File: config.mk
export PLATFORM = ihp-sg13g2
export DESIGN_NAME = mem_word_arbiter
export DESIGN_NICKNAME = d
export VERILOG_FILES = /design/src/rtl/mem_word_arbiter.sv
export SDC_FILE = /design/constraint.sdc
export NUM_CORES = 1
export LEC_CHECK = 0
export BUFFER_PORTS_ARGS = -buffer_cell sg13g2_buf_2
export CORE_MARGIN = 22
export CORE_UTILIZATION = 45
export DETAILED_ROUTE_END_ITERATION = 10
export PLACE_DENSITY_LB_ADDON = 0.2
export SETUP_SLACK_MARGIN = 0.2
export SLEW_MARGIN = 0
export SYNTH_ARGS = -nofsm -noshare
export SYNTH_HDL_FRONTEND = slang
export SYNTH_SLANG_ARGS = --single-unit
export TNS_END_PERCENT = 30
File: constraint.sdc
create_clock -name clk -period 1.5 [get_ports clk]
set_clock_uncertainty 0.1 [all_clocks]
set_input_delay 0.3 -clock clk [delete_from_list [all_inputs] [get_ports clk]]
set_output_delay 0.3 -clock clk [all_outputs]
set_load 0.02 [all_outputs]
File: src/rtl/mem_word_arbiter.sv
// mem_word_arbiter: shares one byte-wide memory between fetch and data ports as 4-byte big-endian words.
// Define MEM_ARB_RR_EN for round-robin arbitration; default is fixed data priority.
module mem_word_arbiter #(
  parameter int ADDR_W = 5
) (
  input  logic              clk,
  input  logic              rst_n,
  input  logic              if_req,
  input  logic [ADDR_W-1:0] if_addr,
  output logic [31:0]       if_rdata,
  output logic              if_ack,
  input  logic              dm_req,
  input  logic              dm_we,
  input  logic [ADDR_W-1:0] dm_addr,
  input  logic [31:0]       dm_wdata,
  output logic [31:0]       dm_rdata,
  output logic              dm_ack,
  output logic [ADDR_W-1:0] mem_addr,
  output logic              mem_we,
  output logic [7:0]        mem_wdata,
  input  logic [7:0]        mem_rdata,
  output logic              busy
);
  typedef enum logic [1:0] {IDLE, XFER, ACK} state_t;
  state_t            state_q;
  logic [1:0]        cnt_q;
  logic              own_dm_q, we_q, if_ack_q, dm_ack_q;
  logic [ADDR_W-1:0] base_q;
  logic [31:0]       wdata_q, asm_q, if_rdata_q, dm_rdata_q;
  logic              gnt_dm_d;
  logic [31:0]       asm_d;
`ifdef MEM_ARB_RR_EN
  logic              last_dm_q;
  assign gnt_dm_d = dm_req && (!if_req || !last_dm_q);
`else
  assign gnt_dm_d = dm_req;
`endif
  assign asm_d = {asm_q[23:0], mem_rdata};
  always_ff @(posedge clk or negedge rst_n) begin
    if (!rst_n) begin
      state_q    <= IDLE;
      cnt_q      <= '0;
      own_dm_q   <= 1'b0;
      we_q       <= 1'b0;
      base_q     <= '0;
      wdata_q    <= '0;
      asm_q      <= '0;
      if_rdata_q <= '0;
      dm_rdata_q <= '0;
      if_ack_q   <= 1'b0;
      dm_ack_q   <= 1'b0;
`ifdef MEM_ARB_RR_EN
      last_dm_q  <= 1'b0;
`endif
    end else begin
      if_ack_q <= 1'b0;
      dm_ack_q <= 1'b0;
      case (state_q)
        IDLE: if (if_req || dm_req) begin
          state_q  <= XFER;
          cnt_q    <= '0;
          own_dm_q <= gnt_dm_d;
          we_q     <= gnt_dm_d && dm_we;
          base_q   <= gnt_dm_d ? dm_addr : if_addr;
          wdata_q  <= dm_wdata;
`ifdef MEM_ARB_RR_EN
          last_dm_q <= gnt_dm_d;
`endif
        end
        XFER: begin
          if (!we_q) asm_q <= asm_d;
          wdata_q <= wdata_q << 8;
          // cnt stays at 3 afterwards so mem_addr keeps the last byte address
          if (cnt_q == 2'd3) begin
            state_q <= ACK;
            if (own_dm_q) begin
              dm_ack_q <= 1'b1;
              if (!we_q) dm_rdata_q <= asm_d;
            end else begin
              if_ack_q   <= 1'b1;
              if_rdata_q <= asm_d;
            end
          end else cnt_q <= cnt_q + 2'd1;
        end
        default: state_q <= IDLE;
      endcase
    end
  end
  assign mem_addr  = base_q + ADDR_W'(cnt_q);
  assign mem_we    = (state_q == XFER) && we_q;
  assign mem_wdata = wdata_q[31:24];
  assign if_rdata  = if_rdata_q;
  assign dm_rdata  = dm_rdata_q;
  assign if_ack    = if_ack_q;
  assign dm_ack    = dm_ack_q;
  assign busy      = (state_q != IDLE);
endmodule

* Word-level counts from Yosys, hierarchy flattened
Cells that the tools add are included.
** Storage, ports and cells
- Flip-flop bits (word level) :: 133
- Bits of input ports :: 55
- Logic and storage cells :: 48
** Cells by class
- Add/subtract/negate cells :: 2
- Equality and inequality tests :: 5
- Multiplexer cells :: 15
- Bitwise operators :: 2
- Reduce and logical (&&, ||, !) cells :: 13
** Operator list (count)
- $pmux W32 S2 :: 1
- $mux W32 :: 1
- $mux W2 :: 4
- $pmux W2 S2 :: 2
- $reduce_and A2 Y1 :: 4
- $mux W1 :: 6
- $ne A2 B2 Y1 const B :: 3
- $reduce_and A3 Y1 :: 2
- $add A5 B2 Y5 :: 1
- $mux W5 :: 1
- $reduce_and A4 Y1 :: 1
- $reduce_bool A2 Y1 :: 2
- $add A2 B1 Y2 const B :: 1
- $eq A2 B1 Y1 const B :: 1
- $eq A2 B2 Y1 const B :: 1
- $logic_and A1 B1 Y1 :: 2
- $logic_not A2 Y1 :: 1
- $not A1 Y1 :: 2
- $logic_or A1 B1 Y1 :: 1

* Logic depth before layout (Yosys ltp)
Gate-level depths: netlist (run 1).
- Depth in word-level cells :: 3
- Depth in mapped cells :: 6
- Mapped depth without buffers :: 3

* Worst setup path before layout (run 1)
OpenSTA, ideal clock, no wires.
- Path type :: reg-to-reg
- From :: register cnt_q[1]
- To :: register dm_rdata_q[10], in the netlist dm_rdata[10]
- Library setup time :: 0.122 ns
- Arrival :: 0.974 ns
- Data required time :: 1.278 ns
- Slack :: 0.304 ns
- Cell stages (with the launch flop) :: 6
- Buffers on the path :: 2
- Period minus slack after synthesis :: 1.196 ns
- Cell sequence :: dfrbpq_1 buf_8 nand2_2 nor4_2 buf_8 mux2_1
** Between the ends
- Longest elaborated chain between the ends :: 2
** RTL lines
- start: declaration :: line 26 : logic [1:0] cnt_q;
- start signal: assignment :: line 83 : end else cnt_q <= cnt_q + 2'd1;
- $eq A2 B2 Y1 :: line 74 : if (cnt_q == 2'd3) begin
- $reduce_and A4 Y1 (no source line)
- end signal: assignment :: line 78 : if (!we_q) dm_rdata_q <= asm_d;
- end: declaration :: line 29 : logic [31:0] wdata_q, asm_q, if_rdata_q, dm_rdata_q;
Every way passes these cells.
A chain may end at the register's enable or synchronous reset.

* Worst setup path in the final report (run 1)
- From :: register base_q[1]
- To :: output mem_addr[4]
** Between the ends
- Longest elaborated chain between the ends :: 1
** RTL lines
- start: declaration :: line 28 : logic [ADDR_W-1:0] base_q;
- start signal: assignment :: line 64 : base_q <= gnt_dm_d ? dm_addr : if_addr;
- $add A5 B2 Y5 :: line 89 : assign mem_addr = base_q + ADDR_W'(cnt_q);
- end: declaration :: line 18 : output logic [ADDR_W-1:0] mem_addr,
Every way passes these cells.

==> results of run 1 <==
==> path summary, 6_finish.rpt <==
kind	cells past startpoint	start	slack, ns	endpoint
max	5	base_q[1]	0.04	mem_addr[4]
min	2	mem_rdata[4]	0.04	dm_rdata[4]
max reg2reg	5	state_q[1]	0.22	wdata_q[22]
min reg2reg	2	wdata_q[1]	0.20	wdata_q[1]
max in group asynchronous	3	rst_n	0.75	dm_rdata[20]
min in group asynchronous	2	rst_n	0.23	asm_q[5]
==> stage by stage <==
step                      TNS (ns)  total power, mW  hold WS [ns]  utilization  worst slack [ns]
after detailed placement         0             12.5         0.191        0.521             0.201
final                            0             17.0        0.0393        0.605            0.0375
after global routing       -0.0109             17.8       0.00128        0.605           -0.0109
after global placement           0             12.5         0.187        0.521             0.226
after floorplan                  0             11.0         0.176            -             0.304
after CTS                        0             17.1        0.0129        0.599           0.00892
==> sequential cells by signal, summed over array words and instances, names as in the netlist <==
name and cells:
dm_rdata 32, if_rdata 32, wdata_q 32, asm_q 24, base_q 5, cnt_q 2, state_q 2, dm_ack 1
if_ack 1, own_dm_q 1, we_q 1
==> routing by layer <==
metal   up-vias  GRT usage
Metal5        -          0
Metal4        0          0
Metal1     1886          -
Metal2     1580      0.167
Metal3        2      0.119
==> Yosys cell counts <==
| cell | n | share of area |
|---|---|---|
| mux2_2 | 2 | 0.0040 |
| nand2_2 | 1 | 0.0011 |
| nor2_2 | 2 | 0.0022 |
| buf_8 | 5 | 0.012 |
| and3_1 | 2 | 0.0025 |
| dfrbpq_1 | 133 | 0.64 |
| and2_1 | 1 | 0.00090 |
| nand3_1 | 8 | 0.0072 |
| nor4_2 | 1 | 0.0022 |
| or2_1 | 1 | 0.00090 |
| buf_1 | 10 | 0.0072 |
| a21oi_1 | 1 | 0.00090 |
| nand2b_1 | 1 | 0.00090 |
| inv_1 | 13 | 0.0070 |
| buf_4 | 1 | 0.0014 |
| a21o_1 | 3 | 0.0038 |
| nand2_1 | 3 | 0.0022 |
| o21ai_1 | 9 | 0.0081 |
| nor2_1 | 4 | 0.0029 |
| xor2_1 | 4 | 0.0057 |
| a22oi_1 | 2 | 0.0021 |
| nor3_1 | 5 | 0.0045 |
| nor2b_1 | 1 | 0.00090 |
| xnor2_1 | 2 | 0.0029 |
| buf_2 | 13 | 0.012 |
| mux2_1 | 145 | 0.26 |
==> critical path: cells and delay by family, from the launching register on <==
kind | cells | cell delay, ns
compound gates | 1 | 0.12
flops | 1 | 0.19
xor+xnor | 1 | 0.11
simple gates | 1 | 0.07
buf+inv | 2 | 0.21
==> cell type report <==
class	instances	area, sq um	area share
Inverter	13	70.8	0.00532
Clock inverter	5	27.2	0.00204
Timing Repair Buffer	211	1960	0.147
Sequential cell	133	6530	0.490
Multi-Input combinational cell	198	3230	0.242
Clock buffer	49	1500	0.113
==> repair_timing <==
| action | CTS | global route |
|---|---|---|
| endpoints found under the setup margin | 8 | 71 |
| endpoints found under the hold margin | 7 | 2 |
| gates resized for setup | 7 | 15 |
| hold buffers | 7 | 2 |
| gates cloned | 0 | 0 |
| setup buffers | 6 | 6 |
| pin swaps | 3 | 5 |
==> logic make-up after synthesis <==
family / after synthesis / synth area share
xor+xnor: 6 / 0.00862
compound gates: 15 / 0.0149
simple gates: 30 / 0.0282
flops: 133 / 0.645
mux: 147 / 0.264
buf+inv: 42 / 0.0390
==> power groups by stage <==
stage / sequential, mW / clock [mW] / combinational, mW
2_1_floorplan: 8.24 / 0 / 2.73
3_3_place_gp: 8.01 / 0 / 4.46
3_5_place_dp: 8.03 / 0 / 4.52
4_1_cts: 7.99 / 4.47 / 4.63
5_1_grt: 8.14 / 4.66 / 5.02
6_report: 7.97 / 4.42 / 4.65
==> flow_metrics.tcl, run 1 <==
set metrics [dict create \
    syn_area_sq_um 10100 \
    p_int_mw 13.0 \
    postPlaceCellArea_sq_um 11500 \
    powerDensity_nw_per_um2 1280 \
    synth_fp_nets 428 \
    antenna_found_initial 0 \
    dp_hpwl_um 14400 \
    die_area_sq_um 37600 \
    dp.cells 534 \
    worstSetupEndpointType "output pin" \
    syn_area_per_cell_sq_um 27.1 \
    path_class "reg2out" \
    grtUsageTotal 0.0702 \
    synth_seq_area_share 0.645 \
    slew_viol_final 0 \
    cts-root-buf "buf_8" \
    h-tree-depth 5 \
    yosys_warnings 1 \
    max_stage_delay_ns 0.19 \
    fp.dieW_um 194 \
    drive_above_1_share 0.366 \
    finalSetupViolCount 0 \
    num_vias 3468 \
    ir_worst_vdd_mv 12.7 \
    drt_iter0_drc 62 \
    violations "fanout limit" \
    netlist_instances 373 \
    cts_inserted_buffers 49 \
    crit_fanout 4 \
    slew_headroom 0.893 \
    period_share 0.975 \
    power.share.clock 0.259 \
    max_freq_mhz 684 \
    initial_core_util 0.459 \
    maxCapViolCount 0 \
    min_path_type "in2reg" \
    cts_buffer_depth 3 \
    setup.worst_path.start_class "flip-flop" \
    crit_slowest_cell "dfrbpq_2" \
    num-fill-cells 1052 \
    synth_seq_cells 133 \
    seqPwrFrac 0.468 \
    core_sq_um 22000 \
    nNetsFinal 661 \
    final_cells 609 \
    first_global_vias 4015 \
    insertedDiodeCount 0 \
    ys_types 26 \
    route.metal3.wl_um 9260 \
    clkLatencyLatePin_ns 0.37 \
    drv_fanout 1 \
    drt-vias-per-instance 5.69 \
    hold_violations 0 \
    p_switching_mw 4.05 \
    core.rowCount 39 \
    synthToLayoutAreaGrowth_pct 31.8 \
    dieHeight_um 194 \
    clkTransAtPathRegs_ns 0.03 \
    grt_pass1_wl_um 29200 \
    taps 0 \
    p_leak_nw 666 \
    gp_congestion 0.562 \
    ioPinCount 136 \
    run_status "finished with violations" \
    io_buffers 135 \
    switching_share 0.237 \
    final_common_cell "buf_2" \
    overflow 0 \
    cts_tree "done" \
    drt.antenna.violating_nets 0 \
    worstMarginPinSlew_ns 0.267 \
    wl_metal4_um 17 \
    final_area_sq_um 13300 \
    post_drt_wl_per_cell_um 31.7 \
    clock_sinks 133 \
    power_frac_comb 0.273 \
    fin_crit_ns 1.46 \
    crit_chain "a22oi_1, buf_1, nor3_2, xor2_1, buf_2" \
    drc 0 \
    crit_arrival_ns 1.06 \
    wl_metal2_um 10000 \
    grt_max_degree 17 \
    firstDrtPassIters 4 \
    cp.required_ns 1.10 \
    drt-total-wl_um 19300 \
    layout_common_cells "buf_2, mux2_1, dfrbpq_1" \
    highest_layer "Metal4" \
    rsz0062_at_grt "true" \
]
No activity file was read; power rests on OpenSTA's default activity.
==> run 2, diff against run 1 <==
- CELL_PAD_IN_SITES_DETAIL_PLACEMENT: not set -> 0
- CELL_PAD_IN_SITES_GLOBAL_PLACEMENT: not set -> 1
- CORE_UTILIZATION: 45 -> 46
- CTS_BUF_LIST: not set -> sg13g2_buf_4
==> run 2 against run 1 <==
Effect of this change:
- the flow still finishes with violations (fanout limit)
- critical path depth unchanged
- final cell count increased by 0.99%
- first-iteration DRC count increased by 120%
- combinational power decreased by 0.9%
- global-route usage about the same
- wire length decreased by 1.2%
- design area decreased by 4.9%
- die area decreased by 1.7%
==> flow_metrics.tcl, run 2 (synthesis results as in run 1) <==
set metrics [dict create \
    run_status "finished with violations" \
    violations "fanout limit" \
    initial_core_util 0.464 \
    grtUsageTotal 0.0706 \
    p_leak_nw 664 \
    cts_buffer_depth 3 \
    whs_ns 0.0537 \
    path_class "reg2out" \
    ir_worst_vdd_mv 10.9 \
    core_sq_um 21800 \
    max_stage_delay_ns 0.20 \
    crit_fanout 3 \
    cts_inserted_buffers 49 \
    switching_share 0.249 \
    clock_sinks 133 \
    insertedDiodeCount 0 \
    worstMarginPinSlew_ns 0.317 \
    dieHeight_um 192 \
    num_vias 3489 \
    min_path_type "in2reg" \
    cts_tree "done" \
    drc 0 \
    setup.worst_path.start_class "flip-flop" \
    seqPwrFrac 0.542 \
    firstDrtPassIters 4 \
    drive_above_1_share 0.364 \
    synthToLayoutAreaGrowth_pct 25.3 \
    hold_violations 0 \
    cp_top_family "flip-flops" \
    highest_layer "Metal4" \
    path_buf_inv 2 \
    die_area_sq_um 36900 \
    regArea_sq_um 6520 \
    max_freq_mhz 670 \
    worstSetupEndpointType "output pin" \
    slew_viol_final 0 \
    crit_arrival_ns 1.09 \
    cts-root-buf "buf_4" \
    rsz0062_at_grt "true" \
    route.metal3.wl_um 8870 \
    p_int_mw 11.0 \
    core.rowCount 39 \
    clkTransAtPathRegs_ns 0.04 \
    ioPinCount 136 \
    powerDensity_nw_per_um2 1160 \
    fin_setup_tns_ns 0 \
    post_drt_wl_per_cell_um 31.0 \
    fp.dieW_um 192 \
    first_global_vias 4098 \
    drt-vias-per-instance 5.67 \
    slew_headroom 0.874 \
    clkLatencyLatePin_ns 0.38 \
    wl_metal4_um 86 \
    crit_slowest_cell "dfrbpq_2" \
    num-fill-cells 1106 \
    period_share 0.995 \
    gp_congestion 0.543 \
    drv_fanout 1 \
    nNetsFinal 667 \
    grt_max_degree 17 \
    power_mw 14.7 \
    maxCapViolCount 0 \
    crit_chain "buf_8, a22oi_1, nor3_2, xor2_1, buf_2" \
    finalSetupViolCount 0 \
    drt_iter0_drc 138 \
    drt-total-wl_um 19100 \
    power.share.clock 0.144 \
    overflow 0 \
    antenna_found_initial 0 \
    p_switching_mw 3.66 \
    fin_crit_ns 1.49 \
    taps 0 \
    layout_common_cells "buf_2, mux2_1, dfrbpq_1" \
    wl_metal2_um 10100 \
    multi_input_area_sq_um 3220 \
    io_buffers 135 \
    grt_pass1_wl_um 28900 \
    final_common_cell "buf_2" \
    drt.antenna.violating_nets 0 \
    h-tree-depth 5 \
    power_frac_comb 0.314 \
    dp_hpwl_um 14400 \
    cp.required_ns 1.10 \
]
-- run 2: cell count changes in the layout (fill, tap and decap cells not counted), sizes merged --
cell         before  now
dlygate4sd3       9   16
buf             251  250
-- run 2: worst reg2reg max path, stage delays in order (launching register included) --
cell,delay (ns)
dfrbpq_2,0.20
buf_1,0.08
nand2_2,0.09
nor4_2,0.18
buf_4,0.16
buf_4,0.13
mux2_2,0.18
-- run 2: power groups by stage --
stage | sequential (mW) | combinational, mW | clock [mW]
detailed placement | 8.03 | 4.50 | 0
finish | 7.97 | 4.61 | 2.12
global placement | 8.01 | 4.41 | 0
CTS | 8.01 | 4.62 | 2.16
floorplan | 8.24 | 2.73 | 0
global route | 8.15 | 4.99 | 2.33
-- run 2: stage by stage --
step / area, sq um / utilization / setup slack, ns / cells
after floorplan: 10100 / - / 0.304 / 373
after global placement: 11400 / 0.525 / 0.199 / 534
after detailed placement: 11400 / 0.525 / 0.138 / 534
after CTS: 12400 / 0.570 / -0.0586 / 600
after global routing: 12700 / 0.581 / -0.0983 / 615
final: 12700 / 0.581 / 0.00797 / 615
-- run 2: repair_timing --
action / 4_1_cts / 5_1_grt
hold endpoints to repair: 8 / 22
setup buffers: 4 / 7
pin swaps: 4 / 5
gates resized for setup: 18 / 11
hold buffers: 8 / 8
setup endpoints to repair: 69 / 44
-- run 2: layer usage --
| layer | vias up | global-route usage |
|---|---|---|
| Metal1 | 1889 | - |
| Metal2 | 1582 | 0.169 |
| Metal3 | 18 | 0.119 |
| Metal4 | 0 | 0 |
| Metal5 | - | 0 |
-- run 2: final cells by class --
| cell class | count | area share |
|---|---|---|
| timing repair buffer | 217 | 0.166 |
| clock buffer | 49 | 0.0562 |
| sequential | 133 | 0.516 |
| inverter | 13 | 0.00573 |
| multi-input combinational | 198 | 0.255 |
| clock inverter | 5 | 0.00215 |
-- run 2: worst paths after layout --
check	end	start	slack (ns)	depth (start not counted)
worst min register to register	wdata_q[6]	wdata_q[6]	0.20	2
worst min-delay path	own_dm_q	if_req	0.05	3
min in group asynchronous	dm_rdata[18]	rst_n	0.07	1
worst max-delay path	mem_addr[3]	cnt_q[0]	0.008	5
max in group asynchronous	state_q[0]	rst_n	0.79	3
worst max register to register	dm_rdata[0]	cnt_q[0]	0.26	6
==> run 3, diff against run 2 <==
- RECOVER_POWER: not set -> 25
==> run 3 against run 2 <==
Effect of this change:
- the flow still finishes with violations (fanout limit)
- core utilization fell by 0.067 points
- wire length barely moved
- worst hold slack barely moved
- die area did not move
- flip-flop and latch count did not move
- critical path depth did not move
- clock-buffer cell count did not move
- register-to-register slack barely moved
- via count barely moved
- non-clock buffer count did not move
==> flow_metrics.tcl, run 3 (synthesis results as in run 1) <==
set metrics [dict create \
    core.rowCount 39 \
    drt-total-wl_um 19100 \
    final_common_cell "mux2_1" \
    cts-root-buf "buf_4" \
    reg2reg_slack_ns 0.26 \
    fin_crit_ns 1.49 \
    first_global_vias 4098 \
    place_ws_ns 0.138 \
    ir_worst_vdd_mv 9.25 \
    highest_layer "Metal4" \
    clkLatencyLatePin_ns 0.38 \
    drv_fanout 1 \
    worstSetupEndpointType "output pin" \
    wl_metal2_um 10100 \
    synthToLayoutAreaGrowth_pct 25.1 \
    cts_tree "done" \
    slew_viol_final 0 \
    initial_core_util 0.464 \
    worstMarginPinSlew_ns 0.317 \
    hold_violations 0 \
    cts_inserted_buffers 49 \
    rsz0062_at_grt "true" \
    run_status "finished with violations" \
    num_vias 3491 \
    max_stage_delay_ns 0.20 \
    cp.required_ns 1.10 \
    post_drt_wl_per_cell_um 31.0 \
    drc 0 \
    clock_sinks 133 \
    crit_chain "buf_8, a22oi_1, nor3_2, xor2_1, buf_2" \
    whs_ns 0.0534 \
    powerDensity_nw_per_um2 1160 \
    overflow 0 \
    nNetsFinal 667 \
    crit_fanout 3 \
    min_path_type "in2reg" \
    ioPinCount 136 \
    drt_iter0_drc 138 \
    grt_max_degree 17 \
    period_share 0.995 \
    maxCapViolCount 0 \
    firstDrtPassIters 4 \
    cts_buffer_depth 3 \
    drive_above_1_share 0.356 \
    crit_slowest_cell "dfrbpq_2" \
    io_buffers 135 \
    min_path_cells 3 \
    antenna_found_initial 0 \
    route.metal3.wl_um 8860 \
    core_sq_um 21800 \
    violations "fanout limit" \
    postPlaceCellArea_sq_um 11400 \
    dieHeight_um 192 \
    taps 0 \
    final_area_sq_um 12600 \
    layout_common_cells "mux2_1, buf_2, dfrbpq_1" \
    setup_slack_ns 0.00795 \
    die_area_sq_um 36900 \
    r2r-start "cnt_q[0]" \
    drt.antenna.violating_nets 0 \
    min_to "own_dm_q" \
    utilization 0.580 \
    wl_metal4_um 86 \
    insertedDiodeCount 0 \
    crit_arrival_ns 1.09 \
    h-tree-depth 5 \
    drt-vias-per-instance 5.68 \
    fp.dieW_um 192 \
    grt_pass1_wl_um 28900 \
    power_mw 14.7 \
    grtUsageTotal 0.0706 \
    max_freq_mhz 670 \
    dp_hpwl_um 14400 \
    p_leak_nw 665 \
    r2r_end "dm_rdata[0]" \
    hold_start "if_req" \
    r2r_cells 6 \
    path_class "reg2out" \
    clkTransAtPathRegs_ns 0.04 \
    setup.worst_path.start_class "flip-flop" \
    gp_congestion 0.543 \
    slew_headroom 0.874 \
    finalSetupViolCount 0 \
]
-- run 3: repair_timing --
item,CTS,global route
setup buffers,4,7
resized for setup,18,11
hold buffers,8,8
endpoints found under the hold margin,8,22
setup endpoints to repair,69,44
pin swaps,4,5
-- run 3: report_power, final --
part	internal, mW	switching [mW]
Sequential	7.24	0.728
Combinational	2.60	2.01
Clock	1.20	0.915
-- run 3: stage by stage --
step	TNS [ns]	cells
6_report	0	615
5_1_grt	-0.298	615
4_1_cts	-0.108	600
3_5_place_dp	0	534
3_3_place_gp	0	534
2_1_floorplan	0	373
-- run 3: worst max-delay path by stage --
stage / from / to
6_report: cnt_q[0] / mem_addr[3]
5_1_grt: cnt_q[0] / mem_addr[3]
4_1_cts: cnt_q[0] / mem_addr[3]
3_5_place_dp: state_q[1] / wdata_q[31]
3_3_place_gp: cnt_q[1] / dm_rdata[0]
2_1_floorplan: cnt_q[1] / dm_rdata[10]
-- run 3: critical path, delay by kind of cell (launching register included) --
kind,cells,cell delay [ns]
xor+xnor,1,0.13
buf+inv,2,0.19
simple gates,1,0.10
compound gates,1,0.11
flops,1,0.20
-- run 3: layout make-up --
class                           count  area (sq um)
Clock buffer                       49           711
Clock inverter                      5          27.2
Fill cell                        1107          9150
Inverter                           13          72.6
Multi-Input combinational cell    198          3220
Sequential cell                   133          6520
Timing Repair Buffer              217          2080
-- run 3: per-layer routing --
| layer | GRT usage | vias to the layer above |
|---|---|---|
| Metal2 | 0.169 | 1583 |
| Metal3 | 0.119 | 18 |
| Metal5 | 0 | - |
| Metal1 | - | 1890 |
| Metal4 | 0 | 0 |
